`config.mk`:
```
export PLATFORM = asap7
export DESIGN_NAME = uart_tx
export DESIGN_NICKNAME = d
export VERILOG_FILES = /design/src/rtl/uart_pkg.sv /design/src/rtl/uart_baud_cnt.sv /design/src/rtl/uart_tx.sv
export SDC_FILE = /design/constraint.sdc
export NUM_CORES = 1
export LEC_CHECK = 0
export BUFFER_PORTS_ARGS = -buffer_cell BUFx4_ASAP7_75t_R
export CORE_MARGIN = 1.5
export CORE_UTILIZATION = 46
export CORNER = TC
export DETAILED_ROUTE_END_ITERATION = 10
export PLACE_DENSITY_LB_ADDON = 0.08
export SLEW_MARGIN = 40
export SYNTH_ARGS = -nofsm -noshare
export SYNTH_HDL_FRONTEND = slang
export SYNTH_SLANG_ARGS = --single-unit
```
`constraint.sdc`:
```
# times in ps, capacitances in fF
create_clock -name CLK -period 290 [get_ports CLK]
set_input_delay 14.5 -clock CLK [delete_from_list [all_inputs] [get_ports CLK]]
set_output_delay 14.5 -clock CLK [all_outputs]
set_load 0.5 [all_outputs]
```
`src/rtl/uart_pkg.sv`:
```
// Shared UART definitions: state encoding, default data width and line idle level.
// Used by both the receiver and the transmitter.
package uart_pkg;

  localparam int unsigned UART_DATAWIDTH  = 8;
  localparam logic        UART_IDLE_LEVEL = 1'b1;

  typedef enum logic [2:0] {
    ST_IDLE   = 3'd0,
    ST_START  = 3'd1,
    ST_BIT_TX = 3'd2,
    ST_PARITY = 3'd3,
    ST_STOP   = 3'd4
  } uart_state_e;

endpackage

```
`src/rtl/uart_baud_cnt.sv`:
```
// Bit-period counter: counts 0..CLKS_PER_BIT-1 and flags the terminal count.
// tick_o is registered and always equals (count == terminal).
module uart_baud_cnt #(
  parameter int unsigned CLKS_PER_BIT = 1
) (
  input  logic clk_i,
  input  logic rst_ni,
  input  logic restart_i,
  output logic tick_o
);

  localparam int unsigned    CW   = (CLKS_PER_BIT > 1) ? $clog2(CLKS_PER_BIT) : 1;
  localparam logic [CW-1:0] TERM = CW'(CLKS_PER_BIT - 1);

  logic [CW-1:0] cnt_q, cnt_d;
  logic          tick_q, tick_d;

  // Wrap after the terminal count; restart holds the count at zero.
  always_comb begin
    cnt_d = cnt_q + CW'(1);
    if (restart_i || tick_q) begin
      cnt_d = '0;
    end
    tick_d = (cnt_d == TERM);
  end

  always_ff @(posedge clk_i) begin
    if (!rst_ni) begin
      cnt_q  <= '0;
      tick_q <= (TERM == '0);
    end else begin
      cnt_q  <= cnt_d;
      tick_q <= tick_d;
    end
  end

  assign tick_o = tick_q;

endmodule

```
`src/rtl/uart_tx.sv`:
```
// UART transmitter: pops bytes from a FWFT FIFO and sends start/data/stop frames.
// Optional even/odd parity bit after the data bits when UART_TX_PARITY_EN is defined.
module uart_tx
  import uart_pkg::*;
#(
  parameter int unsigned DATAWIDTH    = UART_DATAWIDTH,
  parameter int unsigned CLKS_PER_BIT = 1,
  parameter int unsigned STOP_BITS    = 1
) (
  input  logic                 CLK,
  input  logic                 RST,
  input  logic                 EN,
  input  logic                 ISEMPTY,
`ifdef UART_TX_PARITY_EN
  input  logic                 PARITY_ODD,
`endif
  input  logic [DATAWIDTH-1:0] DATA,
  output logic                 READ,
  output logic                 TX,
  output logic                 BUSY,
  output logic                 DONE
);

  localparam int unsigned    BW        = (DATAWIDTH > 1) ? $clog2(DATAWIDTH) : 1;
  localparam logic [BW-1:0] LAST_BIT  = BW'(DATAWIDTH - 1);
  localparam logic [BW-1:0] LAST_STOP = BW'(STOP_BITS - 1);

  uart_state_e          state_q, state_d;
  logic [DATAWIDTH-1:0] shift_q, shift_d, shift_nx;
  logic [BW-1:0]        bit_cnt_q, bit_cnt_d;
  logic                 tx_q, tx_d, read_q, read_d, busy_q, busy_d, done_q, done_d;
  logic                 tick, load, last_bit, last_stop;
`ifdef UART_TX_PARITY_EN
  logic                 par_q, par_d, par_bit;
  assign par_bit = par_q ^ PARITY_ODD;
`endif

  assign load      = EN && !ISEMPTY;
  assign last_bit  = (bit_cnt_q == LAST_BIT);
  assign last_stop = (bit_cnt_q == LAST_STOP);
  assign shift_nx  = shift_q >> 1;

  uart_baud_cnt #(
    .CLKS_PER_BIT(CLKS_PER_BIT)
  ) u_baud (
    .clk_i    (CLK),
    .rst_ni   (RST),
    .restart_i(state_q == ST_IDLE),
    .tick_o   (tick)
  );

  always_ff @(posedge CLK) begin
    if (!RST) begin
      state_q <= ST_IDLE;
    end else begin
      state_q <= state_d;
    end
  end

  always_comb begin
    state_d = state_q;
    case (state_q)
      ST_IDLE:   if (load) state_d = ST_START;
      ST_START:  if (tick) state_d = ST_BIT_TX;
      ST_BIT_TX: begin
        if (tick && last_bit) begin
`ifdef UART_TX_PARITY_EN
          state_d = ST_PARITY;
`else
          state_d = ST_STOP;
`endif
        end
      end
`ifdef UART_TX_PARITY_EN
      ST_PARITY: if (tick) state_d = ST_STOP;
`endif
      ST_STOP:   if (tick && last_stop) state_d = load ? ST_START : ST_IDLE;
      default:   state_d = ST_IDLE;
    endcase
  end

  // Next values of the registered outputs and datapath; TX leads the state by one edge.
  always_comb begin
    tx_d      = UART_IDLE_LEVEL;
    read_d    = 1'b0;
    done_d    = 1'b0;
    busy_d    = busy_q;
    shift_d   = shift_q;
    bit_cnt_d = bit_cnt_q;
`ifdef UART_TX_PARITY_EN
    par_d     = par_q;
`endif
    case (state_q)
      ST_IDLE: begin
        bit_cnt_d = '0;
        if (load) begin
          shift_d = DATA;
          tx_d    = 1'b0;
          busy_d  = 1'b1;
          read_d  = 1'b1;
`ifdef UART_TX_PARITY_EN
          par_d   = ^DATA;
`endif
        end
      end
      ST_START: tx_d = tick ? shift_q[0] : 1'b0;
      ST_BIT_TX: begin
        tx_d = shift_q[0];
        if (tick) begin
          shift_d = shift_nx;
          if (last_bit) begin
            bit_cnt_d = '0;
`ifdef UART_TX_PARITY_EN
            tx_d      = par_bit;
`else
            tx_d      = UART_IDLE_LEVEL;
`endif
          end else begin
            bit_cnt_d = bit_cnt_q + BW'(1);
            tx_d      = shift_nx[0];
          end
        end
      end
`ifdef UART_TX_PARITY_EN
      ST_PARITY: tx_d = tick ? UART_IDLE_LEVEL : par_bit;
`endif
      ST_STOP: begin
        if (tick) begin
          if (last_stop) begin
            bit_cnt_d = '0;
            done_d    = 1'b1;
            if (load) begin
              shift_d = DATA;
              tx_d    = 1'b0;
              read_d  = 1'b1;
`ifdef UART_TX_PARITY_EN
              par_d   = ^DATA;
`endif
            end else begin
              busy_d = 1'b0;
            end
          end else begin
            bit_cnt_d = bit_cnt_q + BW'(1);
          end
        end
      end
      default: begin
        busy_d    = 1'b0;
        bit_cnt_d = '0;
      end
    endcase
  end

  always_ff @(posedge CLK) begin
    if (!RST) begin
      shift_q   <= '0;
      bit_cnt_q <= '0;
      tx_q      <= UART_IDLE_LEVEL;
      read_q    <= 1'b0;
      busy_q    <= 1'b0;
      done_q    <= 1'b0;
`ifdef UART_TX_PARITY_EN
      par_q     <= 1'b0;
`endif
    end else begin
      shift_q   <= shift_d;
      bit_cnt_q <= bit_cnt_d;
      tx_q      <= tx_d;
      read_q    <= read_d;
      busy_q    <= busy_d;
      done_q    <= done_d;
`ifdef UART_TX_PARITY_EN
      par_q     <= par_d;
`endif
    end
  end

  assign TX   = tx_q;
  assign READ = read_q;
  assign BUSY = busy_q;
  assign DONE = done_q;

endmodule
```
==> results of run 1 <==
==> sequential cells by signal (all words and copies together) (netlist names) <==
signal,cells
bit_cnt_q,3
READ,1
shift_q,8
BUSY,1
u_baud.cnt_q,1
DONE,1
u_baud.tick_o,1
state_q,3
TX,1
==> area by class of cell <==
type | instances | area (um^2) | area share [%]
inverters | 16 | 0.7144 | 3.772
flip-flops and latches | 20 | 5.832 | 30.79
clock buffers | 4 | 0.3353 | 1.771
multi-input cells | 90 | 9.040 | 47.73
repair buffers | 18 | 1.793 | 9.469
well taps | 42 | 1.225 | 6.467
==> synth_stat cells, types with 2 or more instances <==
cell,n
DFFHQNx1,20
INVx1,15
NAND2x1,15
AO21x1,13
OA211x2,10
NOR2x1,9
AND3x1,7
AND2x2,6
OR3x1,5
BUFx6f,4
OA21x2,4
AND4x2,3
AOI21x1,3
BUFx2,3
OAI21x1,3
AND4x1,2
XOR2x2,2
==> worst max path at each step <==
stage                 start         end  cells after the start
2_1_floorplan  bit_cnt_q[2]  shift_q[2]                      6
3_3_place_gp     state_q[0]  shift_q[3]                      6
3_5_place_dp     state_q[0]  shift_q[4]                      6
4_1_cts          state_q[0]  shift_q[1]                      6
5_1_grt          state_q[0]  shift_q[1]                      6
6_report         state_q[0]  shift_q[1]                      6
==> power by group <==
part	internal, mW	leakage [nW]	switching (mW)	total (mW)
clock	0.0170	0.341	0.0257	0.0427
sequential	0.0883	4.44	0.00468	0.0930
combinational	0.0212	12.3	0.0180	0.0393
total	0.126	17.1	0.0484	0.175
==> routing by layer <==
| layer | vias up | global-route usage (%) |
|---|---|---|
| M1 | 483 | - |
| M2 | 594 | 9.738 |
| M3 | 49 | 8.287 |
| M4 | 10 | 1.823 |
| M5 | 0 | 1.514 |
| M6 | 0 | 0 |
| M7 | - | 0 |
==> kinds of logic (layout without fill, tap and decap cells) <==
| logic type | count (synthesis) | count (layout) | share of synthesized area (%) |
|---|---|---|---|
| xor gates and xnor gates | 2 | 2 | 1.943 |
| DFF | 20 | 20 | 35.34 |
| AOI/OAI and AO/OA | 37 | 37 | 24.29 |
| buffers and inverters | 24 | 38 | 9.894 |
| and+or+nand+nor | 51 | 51 | 28.53 |
==> worst max-delay path: stages, from the launching register on <==
cell and delay, ps:
DFFHQNx1 89, AND2x4 38, AND3x2 32, OAI22x1 12
BUFx3 34, NAND2x1 15, OA211x2 28
==> key figures, run 1 <==
Placed design
  – Post-DP Area: 18.60 um^2
  – GP Congestion: 0.4668
  – Cells after DPL: 186
  – Pre-CTS setup slack: 28.99 ps
  – # port buffers: 15
  – Post-DP HPWL: 207.1 um

Layout
  – Cell area after layout: 18.94 um^2
  – Fin nets: 161
  – Most common cell after layout, fill and taps aside: DFFHQNx1
  – N_diodes: 0
  – Layout area overhead: 14.75%
  – Share of post-route cells with drive strength above 1: 36.49%
  – Post-Layout Cell Count: 190
  – Filler Cell Count: 176
  – Final core occ: 56.23%
  – Commonest non-fill, non-tap cells in the layout: 20 x DFFHQNx1, 15 x INVx1, 15 x NAND2x1, 15 x BUFx4, 13 x AO21x1

CTS
  – Post-CTS setup buffer count: 0
  – Worst-path clk slew: 37 ps
  – Skew-Pair Late Insertion Delay: 47 ps
  – CTS resizes: 0
  – Clock Tree Buf Depth: 2
  – TritonCTS clock tree: built
  – Htree depth: 1
  – Clock Sinks: 20
  – Hold buffer count at cts: 0
  – Root Driver: BUFx2
  – Total CTS buffers: 3

Yosys
  – Post-Syn Nets: 146
  – Syn Area/Cell: 0.1232 um^2
  – Synth top area share: 35.34%
  – Distinct cell type count after synthesis: 27
  – Sequential share of the synthesized area: 35.34%
  – Ys flop type: DFFHQNx1
  – Synth Instances: 134
  – Post-synth top area cell: DFFHQNx1
  – Seq cells post-synth: 20
  – Post-synthesis instance area: 16.51 um^2
  – YS warnings: 1
  – Fraction of registers with async set/reset: 0%
  – Area contributors post-synth: DFFHQNx1 35%, NAND2x1 8.0%, OA211x2 7.1%

Drt
  – M3 WL: 118 um
  – Drt initial violations: 30
  – Vias per cell: 5.979
  – WL M4: 24 um
  – Top sig layer: M5
  – Antenna viol nets, final: 0
  – Drt total wl: 267 um
  – DRT M2 WL: 115 um
  – Drt wl/cell: 1.405 um
  – DRT Pass-1 Iters: 2
  – DRC Markers: 0
  – Via count: 1136

Worst setup path
  – Critical Path Fanout Max: 16
  – Worst Path Required: 325 ps
  – CP Launch Type: register
  – Worst r2r path cells: 6
  – Worst R2R End: shift_q[1]
  – Critical path class: register to register
  – Worst path arrival time: 300 ps
  – Register-to-register path setup slack: 25 ps
  – Worst reg2reg startpoint: state_q[0]
  – Critical path endpoint category: register

STA
  – Fin crit share: 91.33%
  – Hold_ws: 1.159 ps
  – Layout Skew: 4.999 ps
  – Post-layout min period: 264.9 ps
  – Slew @ Worst Pin: 81.84 ps
  – Setup TNS Final: 0 ps
  – Final WS setup: 25.15 ps
  – RSZ-0062 raised after global routing: no
  – Number of slew-limit violations in the final report: 0
  – Fmax: 3776 MHz
  – Slew headroom: 74.42%
  – Number of hold violations in the final report: 0
  – Setup violators final: 0

Flow run
  – # Max-Cap Violations: 0

GRT
  – First-pass GRT wire length: 457 um
  – Grt total ovfl: 0
  – Vias in the first global route: 1082
  – Largest net degree at the start of global routing: 20
  – GRT Total Usage: 4.375%

Worst hold path
  – Worst hold path type: input port to register
  – HP Start: RST
  – Hold worst-path end: shift_q[7]
  – Hold Path Depth: 2

Power
  – Lkg Pwr: 17.06 nW
  – PwrDens: 9235 nW/um^2
  – Power Total: 174.9 uW
  – Peak supply drop: 2.240 mV

Floorplan
  – Row Count: 21
  – Core Region: 33.68 um^2
  – Die ar.: 80.80 um^2
  – Die Height: 8.989 um
  – Die W: 8.989 um
  – Initial Utilization: 49.01%
  – I/O pin count: 16

Run status
  – Status: finished, final reports clean
No activity file was read; power rests on OpenSTA's default activity.
==> run 2: changes to the inputs <==
==> constraint.sdc (replaced) <==
# times in ps, capacitances in fF
create_clock -name CLK -period 250 [get_ports CLK]
set_input_delay 37.5 -clock CLK [delete_from_list [all_inputs] [get_ports CLK]]
set_output_delay 37.5 -clock CLK [all_outputs]
set_load 0.5 [all_outputs]
==> run 2 against run 1 <==
Sequential power grew 15%. Wire length grew 2.2%. Largest power group unchanged. Register-to-register slack lost 23 ps. Via count grew 6.0%. Core utilization grew 2.8 points. Sequential share of layout area shrank 1.4 points. Global-route usage is essentially flat. Die area is the same. Non-clock buffer count grew 11. Clock skew shrank 1.8 ps.
==> key figures, run 2 (synthesis gave the netlist of run 1 again) <==
Run status
  – Status: finished, final reports clean

Layout
  – Fin nets: 172
  – Most common cell after layout, fill and taps aside: DFFHQNx1
  – Top Registers: shift_q x8, bit_cnt_q x3, state_q x3
  – Post-Layout Cell Count: 200
  – Share of post-route cells with drive strength above 1: 42.41%
  – Commonest non-fill, non-tap cells in the layout: 19 x DFFHQNx1, 15 x INVx1, 15 x NAND2x1, 15 x BUFx4
  – Largest reg by FF count: shift_q
  – N_diodes: 0
  – Layout area overhead: 20.49%
  – Final core occ: 59.05%
  – Number of flip-flops in the largest register: 8

CTS
  – Root Driver: BUFx2
  – Skew-Pair Late Insertion Delay: 45 ps
  – Total CTS buffers: 3
  – Htree depth: 1
  – Hold buffer count at cts: 0
  – TritonCTS clock tree: built
  – Clock Sinks: 20
  – Worst-path clk slew: 32 ps
  – Clock Tree Buf Depth: 2

Worst setup path
  – Crit-path cells: BUFx6f > XOR2x2 > AO33x2 > AO221x1 > NOR2x1 > OA21x2
  – Critical Path Fanout Max: 6
  – Worst Path Required: 288 ps
  – Critical-path top delay cell: DFFHQNx1
  – Critical path class: register to register
  – CP Launch Type: register
  – Max incr delay on CP: 68 ps
  – Critical path endpoint category: register
  – Worst path arrival time: 285 ps

STA
  – Slew @ Worst Pin: 82.83 ps
  – Setup violators final: 0
  – Number of hold violations in the final report: 0
  – Post-layout min period: 247.4 ps
  – Layout Skew: 3.214 ps
  – Slew headroom: 74.11%
  – Fin crit share: 98.97%
  – RSZ-0062 raised after global routing: yes
  – Setup TNS Final: 0 ps
  – Final WS setup: 2.571 ps
  – Fmax: 4042 MHz
  – Number of slew-limit violations in the final report: 0

Drt
  – Drt wl/cell: 1.365 um
  – Drt initial violations: 36
  – DRT Pass-1 Iters: 4
  – Drt total wl: 273 um
  – M3 WL: 131 um
  – WL M4: 15 um
  – Antenna viol nets, final: 0
  – DRC Markers: 0
  – DRT M2 WL: 118 um
  – Via count: 1204
  – Vias per cell: 6.020

Power
  – PwrDens: 9946 nW/um^2
  – Peak supply drop: 2.247 mV
  – Lkg Pwr: 19.19 nW

Placed design
  – Post-DP HPWL: 213.2 um
  – GP Congestion: 0.4761
  – # port buffers: 15
  – Pre-CTS setup slack: -0.3001 ps
  – Cells after DPL: 193

Floorplan
  – Core Region: 33.68 um^2
  – I/O pin count: 16
  – Row Count: 21
  – Die ar.: 80.80 um^2
  – Initial Utilization: 49.01%
  – Die Height: 8.989 um
  – Die W: 8.989 um

GRT
  – Vias in the first global route: 1119
  – Grt total ovfl: 0
  – GRT Total Usage: 4.418%
  – First-pass GRT wire length: 464 um
  – Largest net degree at the start of global routing: 20

Flow run
  – # Max-Cap Violations: 0

Worst hold path
  – Worst hold path type: input port to register
[run 2: changes by cell type in the layout (fill, tap and decap cells not counted)]
cell | previous run | this run
BUFx3 | 3 | 13
AND3x1 | 7 | 5
AND3x2 | 1 | 3
BUFx4f | 1 | 0
BUFx6f | 0 | 1
DFFHQNx1 | 20 | 19
DFFHQNx2 | 0 | 1
[run 2: cell type report]
| type | count | area, um^2 |
|---|---|---|
| repair buffers | 29 | 2.814 |
| flip-flops and latches | 20 | 5.847 |
| multi-input cells | 90 | 9.069 |
| fillers | 184 | 13.79 |
| clock buffers | 3 | 0.2187 |
| well taps | 42 | 1.225 |
| inverters | 16 | 0.7144 |
[run 2: metrics by stage]
step,total power [mW],instance area [um^2],hold slack (ps)
floorplan,0.1503,16.52,50.94
global placement,0.1608,19.29,52.39
detailed placement,0.1610,19.29,53.35
CTS,0.1969,19.52,26.10
global route,0.2032,19.89,26.03
finish,0.1978,19.89,26.30
[run 2: worst max-delay path, delay by kind of cell, from the launching register on]
family | cells | cell delay (ps)
buffers and inverters | 1 | 28
XOR/XNOR | 1 | 28
AO/OA/AOI/OAI | 3 | 101
AND/OR/NAND/NOR | 1 | 14
flip-flops | 1 | 68
[run 2: path summary, 6_finish.rpt]
path / from / endpoint / slack (ps) / cells after the start
setup / recovery: state_q[0] / state_q[2] / 3 / 6
hold / removal: RST / DONE / 26 / 2
setup reg to reg: state_q[0] / state_q[2] / 3 / 6
hold reg to reg: u_baud.cnt_q / u_baud.cnt_q / 52 / 1
[run 2: what timing repair did]
action	in CTS	in global routing
setup buffers	0	4
resized for setup	1	1
pin swaps	0	1
endpoints found under the setup margin	2	11
[run 2: per-layer routing]
metal	track usage (%)	part of all wire [%]	vias to the layer above
M7	0	0	-
M6	0	0	0
M5	1.568	2.6	0
M4	1.510	5.5	9
M3	8.525	48	54
M2	9.899	43	637
M1	-	-	504
[run 2: report_power, final]
group          internal [mW]  switching, mW
clock network         0.0126         0.0268
registers              0.103        0.00461
logic                 0.0286         0.0227
==> run 3: changes to the inputs <==
Settings changed: SETUP_SLACK_MARGIN set to 15.0.
==> run 3 against run 2 <==
Final cell count is 3.0% higher. Non-clock buffer count is 5 higher. Sequential share of layout area is 1.4 points lower. First-iteration DRC count is 75% lower. Maximum frequency is 1.9% higher. Clock skew is 1.1 ps higher. Wire length is 8.1% higher. Register-to-register slack better by 5 ps. Critical path depth stayed put. Power is 6.2% higher. Largest cell class unchanged. Design area is 4.7% higher.
==> key figures, run 3 (synthesis gave the netlist of run 1 again) <==
Run status
  – Status: finished, final reports clean

Worst setup path
  – Critical path class: register to register
  – Critical Path Fanout Max: 7
  – Worst r2r path cells: 6
  – Worst R2R End: state_q[2]
  – Worst Path Required: 289 ps
  – CP Launch Type: register
  – Worst path arrival time: 282 ps
  – Register-to-register path setup slack: 7 ps
  – Critical path endpoint category: register
  – Worst reg2reg startpoint: state_q[0]

STA
  – Slew headroom: 73.73%
  – Setup violators final: 0
  – Slew @ Worst Pin: 84.06 ps
  – RSZ-0062 raised after global routing: yes
  – Final WS setup: 7.269 ps
  – Fin crit share: 97.09%
  – Fmax: 4120 MHz
  – Post-layout min period: 242.7 ps
  – Setup TNS Final: 0 ps
  – Number of hold violations in the final report: 0
  – Hold_ws: 28.11 ps
  – Number of slew-limit violations in the final report: 0
  – Layout Skew: 4.275 ps

GRT
  – Largest net degree at the start of global routing: 20
  – First-pass GRT wire length: 485 um
  – GRT Total Usage: 4.725%
  – Grt total ovfl: 0
  – Vias in the first global route: 1184

CTS
  – Worst-path clk slew: 36 ps
  – Htree depth: 1
  – Skew-Pair Late Insertion Delay: 47 ps
  – Clock Sinks: 20
  – TritonCTS clock tree: built
  – Clock Tree Buf Depth: 2
  – Root Driver: BUFx2
  – Hold buffer count at cts: 0
  – Total CTS buffers: 3

Drt
  – DRC Markers: 0
  – Drt total wl: 295 um
  – Antenna viol nets, final: 0
  – Drt initial violations: 9
  – Vias per cell: 5.937
  – DRT Pass-1 Iters: 3
  – Drt wl/cell: 1.432 um
  – Via count: 1223

Floorplan
  – Initial Utilization: 49.01%
  – Die ar.: 80.80 um^2
  – Row Count: 21
  – Die Height: 8.989 um
  – Die W: 8.989 um
  – Core Region: 33.68 um^2
  – I/O pin count: 16

Worst hold path
  – HP Start: RST
  – Hold worst-path end: DONE
  – Worst hold path type: input port to register
  – Hold Path Depth: 2

Layout
  – N_diodes: 0
  – Storage cell area: 5.832 um^2
  – Layout area overhead: 26.14%
  – Area of the multi-input gates: 9.331 um^2
  – Final core occ: 61.82%
  – Largest reg by FF count: shift_q
  – Filler Cell Count: 202
  – Fin nets: 177
  – Post-Layout Cell Count: 206
  – Share of post-route cells with drive strength above 1: 43.90%
  – Commonest non-fill, non-tap cells in the layout: 20 x DFFHQNx1, 16 x BUFx3, 15 x INVx1, 15 x NAND2x1, 15 x BUFx4
  – Top Registers: shift_q x8, bit_cnt_q x3, state_q x3
  – Number of flip-flops in the largest register: 8
  – Cell area after layout: 20.82 um^2
  – Most common cell after layout, fill and taps aside: DFFHQNx1

Placed design
  – Cells after DPL: 191
  – Pre-CTS setup slack: 3.250 ps
  – Post-DP HPWL: 211 um
  – # port buffers: 15
  – Post-DP Area: 19.49 um^2
  – GP Congestion: 0.4778

Power
  – Lkg Pwr: 21.02 nW
  – PwrDens: 10090 nW/um^2
  – Peak supply drop: 2.987 mV
  – Power Total: 210.0 uW

Flow run
  – # Max-Cap Violations: 0
-- run 3: worst max-delay path, stage by stage (launching register included) --
cell and delay (ps):
DFFHQNx1 64, BUFx6f 27, XOR2x2 28, AO33x2 37
AO221x1 42, NOR2x1 14, OA21x2 23
-- run 3: layout make-up --
type | instances | area share [%]
clock buffer | 4 | 1.611
inverter | 16 | 3.501
sequential | 20 | 28.01
multi-input combinational | 90 | 44.82
timing repair buffer | 34 | 16.18
tap | 42 | 5.882
-- run 3: worst max path at each step --
| stage | depth (start not counted) | slack (ps) | from | end |
|---|---|---|---|---|
| 6_report | 6 | 7 | state_q[0] | state_q[2] |
| 3_5_place_dp | 5 | 3 | bit_cnt_q[1] | state_q[2] |
| 3_3_place_gp | 5 | 8 | bit_cnt_q[1] | state_q[2] |
| 4_1_cts | 6 | 8 | state_q[0] | state_q[2] |
| 5_1_grt | 6 | 3 | state_q[0] | state_q[2] |
| 2_1_floorplan | 7 | 7 | state_q[0] | shift_q[2] |
-- run 3: report_power, final --
| part | leakage [nW] | switching (mW) | total [mW] | internal [mW] |
|---|---|---|---|---|
| clock network | 0.341 | 0.0298 | 0.0495 | 0.0197 |
| logic | 16.2 | 0.0241 | 0.0541 | 0.0301 |
| registers | 4.44 | 0.00400 | 0.106 | 0.102 |
-- run 3: timing repair --
| item | 4_1_cts | 5_1_grt |
|---|---|---|
| pin swaps | 5 | 3 |
| resized for setup | 3 | 0 |
| setup buffers | 7 | 3 |
| cloned | 1 | 0 |
| endpoints found under the setup margin | 10 | 12 |
-- run 3: routing by layer --
layer	track usage, %	vias up	wire length, um
M3	10.23	60	151
M2	9.120	640	110
M4	1.771	8	23
M1	-	515	-
M7	0	-	0
M5	1.730	0	9
M6	0	0	0
